## src/rtl/trace_commit_arbiter_pkg.sv

```systemverilog
// Shared types for the commit-trace path: CPU retire-slot bus, trace record and arbiter state.
package trace_commit_arbiter_pkg;

  typedef struct packed {
    logic        valid;
    logic [31:0] pc;
    logic [3:0]  wstrb;
    logic [4:0]  dest;
    logic [31:0] wdata;
  } debug_bus_t;

  typedef struct packed {
    logic [31:0] seq;
    logic [31:0] pc;
    logic [4:0]  dest;
    logic [31:0] wdata;
  } trace_rec_t;

  typedef enum logic [1:0] {
    ST_RUN   = 2'd0,
    ST_DRAIN = 2'd1,
    ST_DONE  = 2'd2
  } trace_arb_state_e;

  // Bytes whose strobe is clear are reported as zero so traces compare byte-exact.
  function automatic logic [31:0] mask_wdata(input logic [31:0] wdata, input logic [3:0] wstrb);
    logic [31:0] m;
    for (int i = 0; i < 4; i++) begin
      m[8*i +: 8] = wstrb[i] ? wdata[8*i +: 8] : 8'h00;
    end
    return m;
  endfunction

endpackage

```

## src/rtl/trace_fifo.sv

```systemverilog
// Record FIFO with two ordered write ports (port 0 is older) and one read port.
module trace_fifo
  import trace_commit_arbiter_pkg::*;
#(
  parameter int DEPTH = 8,
  localparam int AW = $clog2(DEPTH),
  localparam int CW = AW + 1
) (
  input  logic          clk,
  input  logic          reset,
  input  logic          wr0_en,
  input  trace_rec_t    wr0_data,
  input  logic          wr1_en,
  input  trace_rec_t    wr1_data,
  input  logic          rd_en,
  output trace_rec_t    rd_data,
  output logic [CW-1:0] count
);

  logic [AW-1:0] wr_ptr_q, wr_ptr_d;
  logic [AW-1:0] rd_ptr_q, rd_ptr_d;
  logic [AW-1:0] wr1_addr;
  logic [CW-1:0] count_q, count_d;
  trace_rec_t    mem_q [DEPTH];

  always_comb begin
    wr1_addr = wr_ptr_q + AW'(wr0_en);
    wr_ptr_d = wr_ptr_q + AW'(wr0_en) + AW'(wr1_en);
    rd_ptr_d = rd_ptr_q + AW'(rd_en);
    count_d  = count_q + CW'(wr0_en) + CW'(wr1_en) - CW'(rd_en);
  end

  always_ff @(posedge clk) begin
    if (reset) begin
      wr_ptr_q <= '0;
      rd_ptr_q <= '0;
      count_q  <= '0;
    end else begin
      wr_ptr_q <= wr_ptr_d;
      rd_ptr_q <= rd_ptr_d;
      count_q  <= count_d;
    end
  end

  // NOTE: storage is deliberately not reset; count gates every read, so stale entries are never observed.
  always_ff @(posedge clk) begin
    if (wr0_en) mem_q[wr_ptr_q] <= wr0_data;
    if (wr1_en) mem_q[wr1_addr] <= wr1_data;
  end

  assign rd_data = mem_q[rd_ptr_q];
  assign count   = count_q;

endmodule

```

## src/rtl/trace_commit_arbiter.sv

```systemverilog
// Captures retiring register writes from two commit slots into an ordered trace FIFO,
// drops and counts records on overflow, and drains to DONE once the end PC retires.
module trace_commit_arbiter
  import trace_commit_arbiter_pkg::*;
#(
  parameter int          DEPTH  = 8,
  parameter logic [31:0] END_PC = 32'hbfc00100
) (
  input  logic       clk,
  input  logic       reset,
  input  logic       trace_en,
  input  debug_bus_t debug_bus1,
  input  debug_bus_t debug_bus2,
  output logic       stall,
  output logic       rec_valid,
  input  logic       rec_ready,
  output trace_rec_t rec,
  output logic [7:0] overflow_cnt,
  output logic       done
);

  localparam int CW = $clog2(DEPTH) + 1;

  trace_arb_state_e state_q, state_d;
  logic [31:0]      seq_q, seq_d;
  logic [7:0]       ovf_q, ovf_d;
  logic [CW-1:0]    count, free;
  logic             run, end1, end2, q1, q2, wr0_en, wr1_en, pop;
  logic [1:0]       n_qual, n_enq, n_drop;
  logic [8:0]       ovf_sum;
  trace_rec_t       rec1, rec2, wr0_data;

  assign rec_valid = (count != '0);
  assign pop       = rec_valid && rec_ready;

  always_comb begin
    run  = (state_q == ST_RUN);
    end1 = debug_bus1.valid && (debug_bus1.pc == END_PC);
    end2 = debug_bus2.valid && (debug_bus2.pc == END_PC);
    q1   = run && trace_en && debug_bus1.valid && (debug_bus1.wstrb != 4'h0) && (debug_bus1.dest != 5'd0);
    // Slot 2 is younger than an end-PC slot 1, so it lies past the end of the test.
    q2   = run && trace_en && debug_bus2.valid && (debug_bus2.wstrb != 4'h0) && (debug_bus2.dest != 5'd0) && !end1;

    free  = CW'(DEPTH) - count;
    stall = run && (free < CW'(2));

    wr0_en = (q1 || q2) && (free != '0);
    wr1_en = q1 && q2 && (free >= CW'(2));

    rec1 = '{seq: seq_q, pc: debug_bus1.pc, dest: debug_bus1.dest,
             wdata: mask_wdata(debug_bus1.wdata, debug_bus1.wstrb)};
    rec2 = '{seq: seq_q + 32'(q1), pc: debug_bus2.pc, dest: debug_bus2.dest,
             wdata: mask_wdata(debug_bus2.wdata, debug_bus2.wstrb)};
    wr0_data = q1 ? rec1 : rec2;

    n_qual = {1'b0, q1} + {1'b0, q2};
    n_enq  = {1'b0, wr0_en} + {1'b0, wr1_en};
    n_drop = n_qual - n_enq;
    seq_d  = seq_q + 32'(n_enq);

    ovf_sum = {1'b0, ovf_q} + 9'(n_drop);
    ovf_d   = ovf_sum[8] ? 8'hff : ovf_sum[7:0];

    state_d = state_q;
    case (state_q)
      ST_RUN:   if (end1 || end2) state_d = ST_DRAIN;
      ST_DRAIN: if ((count == '0) || ((count == CW'(1)) && pop)) state_d = ST_DONE;
      ST_DONE:  state_d = ST_DONE;
      default:  state_d = ST_RUN;
    endcase
  end

  // NOTE: sequential state uses non-blocking assignments only; all next-state math lives in always_comb.
  always_ff @(posedge clk) begin
    if (reset) begin
      state_q <= ST_RUN;
      seq_q   <= '0;
      ovf_q   <= '0;
    end else begin
      state_q <= state_d;
      seq_q   <= seq_d;
      ovf_q   <= ovf_d;
    end
  end

  trace_fifo #(.DEPTH(DEPTH)) u_fifo (
    .clk      (clk),
    .reset    (reset),
    .wr0_en   (wr0_en),
    .wr0_data (wr0_data),
    .wr1_en   (wr1_en),
    .wr1_data (rec2),
    .rd_en    (pop),
    .rd_data  (rec),
    .count    (count)
  );

  assign overflow_cnt = ovf_q;
  assign done         = (state_q == ST_DONE);

endmodule
```

## config.mk

```make
export PLATFORM = ihp-sg13g2
export DESIGN_NAME = trace_commit_arbiter
export DESIGN_NICKNAME = d
export VERILOG_FILES = /design/src/rtl/trace_commit_arbiter_pkg.sv /design/src/rtl/trace_fifo.sv /design/src/rtl/trace_commit_arbiter.sv
export SDC_FILE = /design/constraint.sdc
export NUM_CORES = 2
export LEC_CHECK = 0
export ABC_CLOCK_PERIOD_IN_PS = 3500
export BUFFER_PORTS_ARGS = -buffer_cell sg13g2_buf_1
export CAP_MARGIN = 20
export CORE_UTILIZATION = 65
export DETAILED_ROUTE_END_ITERATION = 10
export PLACE_DENSITY = 0.87
export SLEW_MARGIN = 15
export SYNTH_ARGS = -nofsm -noshare
export SYNTH_HDL_FRONTEND = slang
export SYNTH_SLANG_ARGS = --single-unit
```

## constraint.sdc

```tcl
create_clock -name clk -period 3.5 [get_ports clk]
set_clock_uncertainty 0.05 [all_clocks]
set_input_delay 0 -clock clk [delete_from_list [all_inputs] [get_ports clk]]
set_output_delay 0 -clock clk [all_outputs]
set_load 0.05 [all_outputs]
```

## ihp-sg13g2_excerpts/config.mk

```make
# From ihp-sg13g2/config.mk (excerpt)
# The design's config.mk overrides what is set with ?=.
export DONT_USE_CELLS += \
sg13g2_lgcp_1 \
sg13g2_sighold \
sg13g2_slgcp_1 \
sg13g2_dfrbp_2
export MIN_ROUTING_LAYER    ?= Metal2
export MAX_ROUTING_LAYER    ?= Metal5
```

## ihp-sg13g2_excerpts/tech.lef

```lef
# From ihp-sg13g2/lef/sg13g2_tech.lef (excerpt)
LAYER Metal1
  TYPE ROUTING ;
  DIRECTION HORIZONTAL ;
  PITCH 0.42 ;
  WIDTH 0.16 ;
END Metal1
LAYER Metal2
  TYPE ROUTING ;
  DIRECTION VERTICAL ;
  PITCH 0.48 ;
  WIDTH 0.20 ;
END Metal2
LAYER Metal3
  TYPE ROUTING ;
  DIRECTION HORIZONTAL ;
  PITCH 0.42 ;
  WIDTH 0.20 ;
END Metal3
LAYER Metal4
  TYPE ROUTING ;
  DIRECTION VERTICAL ;
  PITCH 0.48 ;
  WIDTH 0.20 ;
END Metal4
LAYER Metal5
  TYPE ROUTING ;
  DIRECTION HORIZONTAL ;
  PITCH 0.42 ;
  WIDTH 0.20 ;
END Metal5
# From ihp-sg13g2/lef/sg13g2_stdcell.lef (excerpt)
SITE CoreSite
  CLASS CORE ;
  SIZE 0.48 BY 3.78 ;
END CoreSite
```

## ihp-sg13g2_excerpts/setRC.tcl

```tcl
# From ihp-sg13g2/setRC.tcl (excerpt)
# kohm/um and pF/um, for estimates until the routed wires are extracted.
set_layer_rc -layer Metal2 -resistance 2.53519E-03 -capacitance 1.69121E-04
set_layer_rc -layer Metal3 -resistance 1.54329E-03 -capacitance 1.82832E-04
set_layer_rc -layer Metal4 -resistance 6.31424E-04 -capacitance 1.66454E-04
set_layer_rc -layer Metal5 -resistance 6.84051E-04 -capacitance 8.57431E-05
set_wire_rc -signal -resistance 2.07259E-03 -capacitance 1.73072E-04
set_wire_rc -clock -resistance 2.48603E-03 -capacitance 1.44812E-04
```

## ihp-sg13g2_excerpts/cells.lib

```liberty
/* Parts of the Liberty data used for synthesis and timing (excerpt, values as in the source). It
   holds, for a selection of cell families, the type with the most total area after synthesis. It
   also covers part of the worst setup path after layout. Delay tables are given for some arcs of
   that path, cut to the rows and columns near its slews and loads. Of an arc's conditions, only
   those that set its delay on the path are kept. Further tables are examples, with their first few
   index points only. Everything else is left out. */
/* ihp-sg13g2/lib/sg13g2_stdcell_typ_1p20V_25C.lib */
library (sg13g2_stdcell_typ_1p20V_25C) {
  delay_model : table_lookup;
  capacitive_load_unit (1,pf);
  leakage_power_unit : "1pW";
  time_unit : "1ns";
  voltage_unit : "1V";
  nom_temperature : 25;
  nom_voltage : 1.2;
  operating_conditions (sg13g2_stdcell_typ_1p20V_25C) {
    process : 1;
    temperature : 25;
    voltage : 1.2;
  }
  power_lut_template (POWER_7x7ds1) {
    variable_1 : input_transition_time;
    variable_2 : total_output_net_capacitance;
  }
  lu_table_template (TIMING_DELAY_7x7ds1) {
    variable_1 : input_net_transition;
    variable_2 : total_output_net_capacitance;
  }
  power_lut_template (passive_POWER_7x1ds1) {
    variable_1 : input_transition_time;
  }
  cell (sg13g2_a22oi_1) {
    area : 10.8486;
    cell_leakage_power : 138.865;
    pin (Y) {
      direction : "output";
      function : "!((A1*A2)+(B1*B2))";
      max_capacitance : 0.3;
      timing () {
        related_pin : "A2";
        timing_sense : negative_unate;
        timing_type : combinational;
        when : "(A1 * B1)";
        cell_rise (TIMING_DELAY_7x7ds1) {
          index_1 ("0.0186, 0.0966, 0.174, 0.3294");
          index_2 ("0.001, 0.0234");
          values ( \
            "0.0613914, 0.19217", \
            "0.0914372, 0.225951", \
            "0.110246, 0.254308", \
            "0.135567, 0.304329" \
          );
        }
      }
    }
    pin (A1) {
      direction : "input";
      capacitance : 0.00310361;
      rise_capacitance : 0.00308057;
      fall_capacitance : 0.00312665;
    }
    pin (A2) {
      direction : "input";
      capacitance : 0.00309569;
      rise_capacitance : 0.00314706;
      fall_capacitance : 0.00304433;
    }
    pin (B1) {
      direction : "input";
      capacitance : 0.00303787;
      rise_capacitance : 0.00317505;
      fall_capacitance : 0.0029007;
    }
    pin (B2) {
      direction : "input";
      capacitance : 0.00301539;
      rise_capacitance : 0.00307879;
      fall_capacitance : 0.002952;
    }
  }
  cell (sg13g2_and4_1) {
    area : 14.5152;
    pin (X) {
      direction : "output";
      function : "(A*B*C*D)";
      max_capacitance : 0.3;
      timing () {
        related_pin : "C";
        timing_sense : positive_unate;
        timing_type : combinational;
        cell_rise (TIMING_DELAY_7x7ds1) {
          index_1 ("0.0966, 0.174");
          index_2 ("0.0234, 0.039");
          values ( \
            "0.247489, 0.292928", \
            "0.270213, 0.315775" \
          );
        }
      }
    }
    pin (A) {
      direction : "input";
      capacitance : 0.00236977;
      rise_capacitance : 0.0023564;
      fall_capacitance : 0.00238314;
    }
    pin (B) {
      direction : "input";
      capacitance : 0.00249579;
      rise_capacitance : 0.00253026;
      fall_capacitance : 0.00246131;
    }
    pin (C) {
      direction : "input";
      capacitance : 0.00249119;
      rise_capacitance : 0.00253497;
      fall_capacitance : 0.00244741;
    }
    pin (D) {
      direction : "input";
      capacitance : 0.00249915;
      rise_capacitance : 0.00255237;
      fall_capacitance : 0.00244592;
    }
  }
  cell (sg13g2_buf_2) {
    area : 9.072;
    pin (X) {
      direction : "output";
      function : "A";
      max_capacitance : 0.6;
      timing () {
        related_pin : "A";
        timing_sense : positive_unate;
        timing_type : combinational;
        cell_fall (TIMING_DELAY_7x7ds1) {
          index_1 ("0.0186, 0.0966, 0.174");
          index_2 ("0.001, 0.0468, 0.078, 0.1296");
          values ( \
            "0.0610477, 0.122568, 0.157706, 0.215185", \
            "0.0973287, 0.160149, 0.195372, 0.252816", \
            "0.121182, 0.185907, 0.221283, 0.278717" \
          );
        }
      }
    }
    pin (A) {
      direction : "input";
      capacitance : 0.00261926;
      rise_capacitance : 0.002663;
      fall_capacitance : 0.00257552;
    }
  }
  cell (sg13g2_dfrbpq_1) {
    area : 48.9888;
    cell_leakage_power : 510.516;
    pin (Q) {
      direction : "output";
      function : "IQ";
      max_capacitance : 0.3;
    }
    pin (CLK) {
      direction : "input";
      capacitance : 0.00276968;
      rise_capacitance : 0.00296935;
      fall_capacitance : 0.00253673;
      internal_power () {
        rise_power (passive_POWER_7x1ds1) {
          index_1 ("0.0186, 0.0966");
          values ( \
            "0.0110468, 0.0106605" \
          );
        }
      }
    }
    pin (D) {
      direction : "input";
      capacitance : 0.00141962;
      rise_capacitance : 0.00140953;
      fall_capacitance : 0.00142972;
    }
    pin (RESET_B) {
      direction : "input";
      capacitance : 0.00508666;
      rise_capacitance : 0.00509659;
      fall_capacitance : 0.00507838;
    }
    ff (IQ,IQN) {
      clear : "RESET_B'";
      clocked_on : "CLK";
      next_state : "D";
    }
  }
  cell (sg13g2_mux4_1) {
    area : 38.1024;
    cell_leakage_power : 464.975;
    pin (X) {
      direction : "output";
      function : "(A0*(!S0*!S1))+(A1*(S0*!S1))+(A2*(!S0*S1))+(A3*(S0*S1))";
      max_capacitance : 0.3;
      internal_power () {
        related_pin : "S1";
        rise_power (POWER_7x7ds1) {
          index_1 ("0.0186, 0.0966, 0.174");
          index_2 ("0.001, 0.0234");
          values ( \
            "0.00743647, 0.00773567", \
            "0.00772987, 0.00809227", \
            "0.00800182, 0.00827592" \
          );
        }
      }
    }
    pin (A0) {
      direction : "input";
      capacitance : 0.0027824;
      rise_capacitance : 0.00282588;
      fall_capacitance : 0.00273892;
    }
    pin (A1) {
      direction : "input";
      capacitance : 0.00275974;
      rise_capacitance : 0.00280055;
      fall_capacitance : 0.00271894;
    }
    pin (A2) {
      direction : "input";
      capacitance : 0.00278105;
      rise_capacitance : 0.0028228;
      fall_capacitance : 0.0027393;
    }
    pin (A3) {
      direction : "input";
      capacitance : 0.00284281;
      rise_capacitance : 0.00288339;
      fall_capacitance : 0.00280222;
    }
    pin (S0) {
      direction : "input";
      capacitance : 0.00824878;
      rise_capacitance : 0.00983066;
      fall_capacitance : 0.0066669;
    }
    pin (S1) {
      direction : "input";
      capacitance : 0.00501805;
      rise_capacitance : 0.0050733;
      fall_capacitance : 0.0049628;
    }
  }
  cell (sg13g2_nor2_2) {
    area : 10.8864;
    pin (Y) {
      direction : "output";
      function : "!(A+B)";
      max_capacitance : 0.3;
      timing () {
        related_pin : "B";
        timing_sense : negative_unate;
        timing_type : combinational;
        cell_rise (TIMING_DELAY_7x7ds1) {
          index_1 ("0.0186, 0.0966");
          index_2 ("0.001, 0.0234, 0.039");
          values ( \
            "0.0310609, 0.0993172, 0.144975", \
            "0.0515849, 0.133242, 0.179925" \
          );
        }
      }
    }
    pin (A) {
      direction : "input";
      capacitance : 0.00580332;
      rise_capacitance : 0.0057576;
      fall_capacitance : 0.00584904;
    }
    pin (B) {
      direction : "input";
      capacitance : 0.00560432;
      rise_capacitance : 0.00575112;
      fall_capacitance : 0.00545751;
    }
  }
}
```

# The excerpt's cells in the synthesized netlist
# lib_cell count total_area_um2
set synth_cells_by_type {}
lappend synth_cells_by_type {dfrbpq_1 860 42130.4}
lappend synth_cells_by_type {mux4_1 202 7696.7}
lappend synth_cells_by_type {a22oi_1 674 7312.0}
lappend synth_cells_by_type {buf_2 204 1850.7}
lappend synth_cells_by_type {and4_1 9 130.6}
lappend synth_cells_by_type {nor2_2 3 32.7}
lappend synth_cells_by_type {{types not in the excerpt (33)} 2767 26100.1}
lappend synth_cells_by_type {total 4719 85253.1}

# Cell delays on the worst setup path of the routed design
# With extracted wires. A load is pins plus wire; the timer also models wire resistance, so a delay can differ from the table's value at that load.
dict set report layout_launch {
  path_type {register to register}
  launch_clock_arrival_ns 0.3573
}
# lib_cell arc edge_in_out input_wire_delay_ns in_slew_ns fanout output_load_pF arc_delay_ns t_out_ns
set layout_path_arcs {}
lappend layout_path_arcs {dfrbpq_1 {CLK to Q} {rise to fall} 0.0000 0.0276 4 0.0294 0.2266 0.5839}
lappend layout_path_arcs {nor2_2 {B to Y} {fall to rise} 0.0004 0.0956 5 0.0308 0.1546 0.7389}
lappend layout_path_arcs {and4_1 {C to X} {rise to rise} 0.0008 0.1450 7 0.0292 0.2785 1.0182}
lappend layout_path_arcs {nand2_1 {B to Y} {rise to fall} 0.0005 0.1362 7 0.0298 0.2078 1.2266}
lappend layout_path_arcs {a221oi_1 {A1 to Y} {fall to rise} 0.0002 0.1821 4 0.0170 0.3036 1.5304}
lappend layout_path_arcs {buf_1 {A to X} {rise to rise} 0.0002 0.2696 8 0.0373 0.2287 1.7593}
lappend layout_path_arcs {buf_1 {A to X} {rise to rise} 0.0006 0.1581 4 0.0158 0.1436 1.9035}
lappend layout_path_arcs {and3_1 {B to X} {rise to rise} 0.0001 0.0744 5 0.0359 0.2320 2.1356}
lappend layout_path_arcs {nor2_1 {A to Y} {rise to fall} 0.0007 0.1567 2 0.0145 0.1159 2.2522}
lappend layout_path_arcs {buf_2 {A to X} {fall to fall} 0.0001 0.1063 6 0.0524 0.1690 2.4212}
lappend layout_path_arcs {buf_1 {A to X} {fall to fall} 0.0007 0.0898 8 0.0672 0.2347 2.6566}
lappend layout_path_arcs {buf_1 {A to X} {fall to fall} 0.0040 0.2118 8 0.0490 0.2275 2.8880}
lappend layout_path_arcs {a22oi_1 {A2 to Y} {fall to rise} 0.0018 0.1573 1 0.0102 0.1648 3.0546}
lappend layout_path_arcs {o21ai_1 {B1 to Y} {rise to fall} 0.0002 0.1366 1 0.0050 0.0792 3.1340}
lappend layout_path_arcs {dlygate4sd3_1 {A to X} {fall to fall} 0.0000 0.0736 1 0.0108 0.4232 3.5573}
dict set report layout_path_end {
  arrival_ns 3.5575
  required_ns 3.6857
  setup_slack_ns 0.1282
}

==> results by group <==
Timing
  – Worst slew pin tran: 0.698 ns
  – Max-fanout violation count: 1
  – Max transition margin: between 70 and 80%
  – Max-slew violations: 0
  – Setup TNS Final: 0 ns
  – Final count of hold timing violations: 0
  – RSZ-0062 raised after global routing: false
  – Fmax: 297 MHz
  – Final worst slack: 0.128 ns
  – Part of the cycle the worst path needs: a little over nine tenths
  – Final Critical Period: between 3 and 4 ns
  – Final setup viols: 0

Worst setup path
  – Data arrival, critical path: ~3.6 ns
  – Critical path's slowest cell: dlygate4sd3_1
  – Slowest stage delay, CP: roughly 0.42 ns
  – Req. time, crit path: 3.69 ns
  – Crit path max fanout: 8
  – Crit-path cells: nor2_2, and4_1, nand2_1, a221oi_1, buf_1, buf_1, and3_1, nor2_1, buf_2, buf_1, buf_1, a22oi_1, o21ai_1, dlygate4sd3_1
  – Worst Setup End Kind: flip-flop
  – CP most frequent cell: buf_1
  – Critical Path Start Type: flip-flop
  – Kind of critical path: reg -> reg

Hold path
  – Worst hold path type: in -> reg

Logic synthesis
  – Post-synthesis cell type count: 39
  – Most common flop cell mapped by yosys: dfrbpq_1
  – Avg Cell Area, Syn: 18.1 µm²
  – Most frequent cells after synthesis: dfrbpq_1, o21ai_1, a22oi_1
  – Sequential area share after synthesis: 49.4%
  – YS warnings: 1
  – Post-Syn Instances: 4,719
  – Synth top area share: 49.4%
  – Area contributors post-synth: dfrbpq_1, mux4_1, a22oi_1, o21ai_1, nand2_1
  – Netlist Area Pre-Place: 85,300 µm²
  – FF+latch count, synth: 860
  – Count leader, synth: dfrbpq_1
  – Largest area contributor in the netlist: dfrbpq_1

Outcome
  – Status: finished, violations left
  – Failing checks: fanout limit

Floorplanning
  – # Taps: 0
  – Core area: approximately 130,000 µm²
  – Cell row count: 95
  – Die ar.: roughly 160,000 µm²
  – Initial core utilization: 65.6%
  – IO Count: 264
  – Die Span Y: 397 µm
  – DIE WIDTH: just under 400 µm

Route
  – Metal3 WL: a little under 100 mm
  – WL per Instance: 38.3 µm
  – Metal2 WL: 103 mm
  – DR vias/cell: approximately 7.5
  – Total routed wirelength: 232 mm
  – Initial DRC count: slightly below 5,000
  – Vias: about 45,000
  – DR pass1 iterations: 6
  – ANT nets after route: 0
  – # DRC: 0
  – Metal4 WL: roughly 30 mm

Finish
  – Filler cell count: 4,861
  – Reg area: 42,100 µm²
  – Final nets: between 6,000 and 7,000
  – Fin util: 76.7%
  – Multi-input gate area: roughly 35,000 µm²
  – Ant. Diodes: 0
  – Synth-to-Final Area Change: 16.9%
  – Share of cells above drive strength 1: 3.26%
  – Design area: 99,700 µm²

Placed design
  – Port bufs: ~260
  – Post-DP HPWL: 166 mm
  – Dpl cell area: around 90,000 µm²
  – Place WS: roughly 0.56 ns
  – Gp weighted congestion: 0.551

Global route
  – Largest net degree at the start of global routing: 17
  – Vias in the first global route: 42,700
  – GR Util All Layers: 18.5%
  – First-pass GRT wire length: 342 mm
  – GRT overflow: 0
  – Initial antenna violation count: 0

CTS
  – Worst-Skew Late Latency: 0.36 ns
  – Number of setup buffers added after CTS: 0
  – Post_cts resized: 0
  – TritonCTS buffer count: 125
  – CTS tree: built
  – Clock-pin transition on the worst setup and hold timing paths: 0.03 ns
  – Longest Clk Path Bufs: 3
  – H-tree depth: 4
  – Root Buffer: buf_16
  – Clock tree sinks: 860

Power
  – Max rail drop VDD: slightly above 7000 µV
  – LEAKAGE: 2640 nW
  – Power density cells: slightly below 300 nW/µm²

Flow run
  – Max-Cap Viols: 0
[cells in the final DEF, fill, tap and decap left out, types with 12 or more instances in the layout]
| cell | count |
|---|---|
| xor2_1 | 13 |
| dfrbpq_1 | 860 |
| a221oi_1 | 75 |
| xnor2_1 | 46 |
| a22oi_1 | 674 |
| buf_2 | 43 |
| inv_1 | 240 |
| nor4_1 | 22 |
| nand3_1 | 54 |
| a21oi_1 | 118 |
| a21o_1 | 12 |
| and3_1 | 13 |
| o21ai_1 | 757 |
| buf_1 | 831 |
| dlygate4sd3_1 | 145 |
| mux4_1 | 202 |
| nand2b_1 | 14 |
| buf_16 | 129 |
| tiehi | 860 |
| nor2_1 | 141 |
| nor3_1 | 56 |
| nand4_1 | 25 |
| and2_1 | 59 |
| mux2_1 | 158 |
| nand2_1 | 438 |
[worst max-delay path, delay by kind of cell (launching register included)]
family          cells  cell delay, ns
compound gates      3            0.54
simple gates        5            0.99
flops               1            0.23
buf+inv             6            1.42
[worst paths after layout]
kind / from / endpoint / slack [ns] / cells past startpoint
setup / recovery: state_q[0] / u_fifo.mem_q[1][54] / 0.13 / 14
hold reg to reg: u_fifo.mem_q[3][62] / u_fifo.mem_q[3][62] / 0.23 / 2
hold / removal: debug_bus1[24] / u_fifo.mem_q[5][24] / 0.07 / 5
setup reg to reg: state_q[0] / u_fifo.mem_q[1][54] / 0.13 / 14
[registers in the layout (all words and copies together), names as in the netlist]
| register | count |
|---|---|
| seq_q | 32 |
| u_fifo.count | 4 |
| u_fifo.rd_ptr_q | 3 |
| overflow_cnt | 8 |
| state_q | 2 |
| u_fifo.mem_q | 808 |
| u_fifo.wr_ptr_q | 3 |
[cells by family after synthesis]
family,synth area share [%]
muxes,12.4
AOI/OAI and AO/OA,19.4
and+or+nand+nor,8.47
buffers and inverters,9.35
DFF,49.4
other,0.00851
xor gates and xnor gates,1.00
[stage by stage]
| step | instances | hold WS [ns] | power, W |
|---|---|---|---|
| after floorplan | 5578 | 0.0790 | 0.0195 |
| after global placement | 5774 | 0.180 | 0.0206 |
| after detailed placement | 5774 | 0.194 | 0.0208 |
| after CTS | 6049 | 0.00104 | 0.0292 |
| after global routing | 6049 | 0.0224 | 0.0302 |
| final | 6049 | 0.0670 | 0.0295 |
[power by group]
| group | internal (W) | switching [W] |
|---|---|---|
| logic | 0.00194 | 0.00284 |
| clock network | 0.00535 | 0.00300 |
| registers | 0.0157 | 0.000746 |
[cell type report]
type                            instances  area share (%)
Timing Repair Buffer                 1028            8.99
Clock inverter                          1          0.0109
Tie cell                              860            6.26
Inverter                              240            1.31
Sequential cell                       860            42.3
Multi-Input combinational cell       2931            35.3
Clock buffer                          129            5.87
[routing by layer]
| layer | share of wire [%] | track usage, % |
|---|---|---|
| Metal5 | 0.56 | 0.109 |
| Metal4 | 13 | 3.41 |
| Metal3 | 42 | 27.5 |
| Metal2 | 45 | 44.8 |
[what timing repair did]
action                                  in CTS  in global routing
endpoints found under the setup margin       0                  0
hold buffers                               145                  0
hold endpoints to repair                   547                  0
No activity file was read; power rests on OpenSTA's default activity.
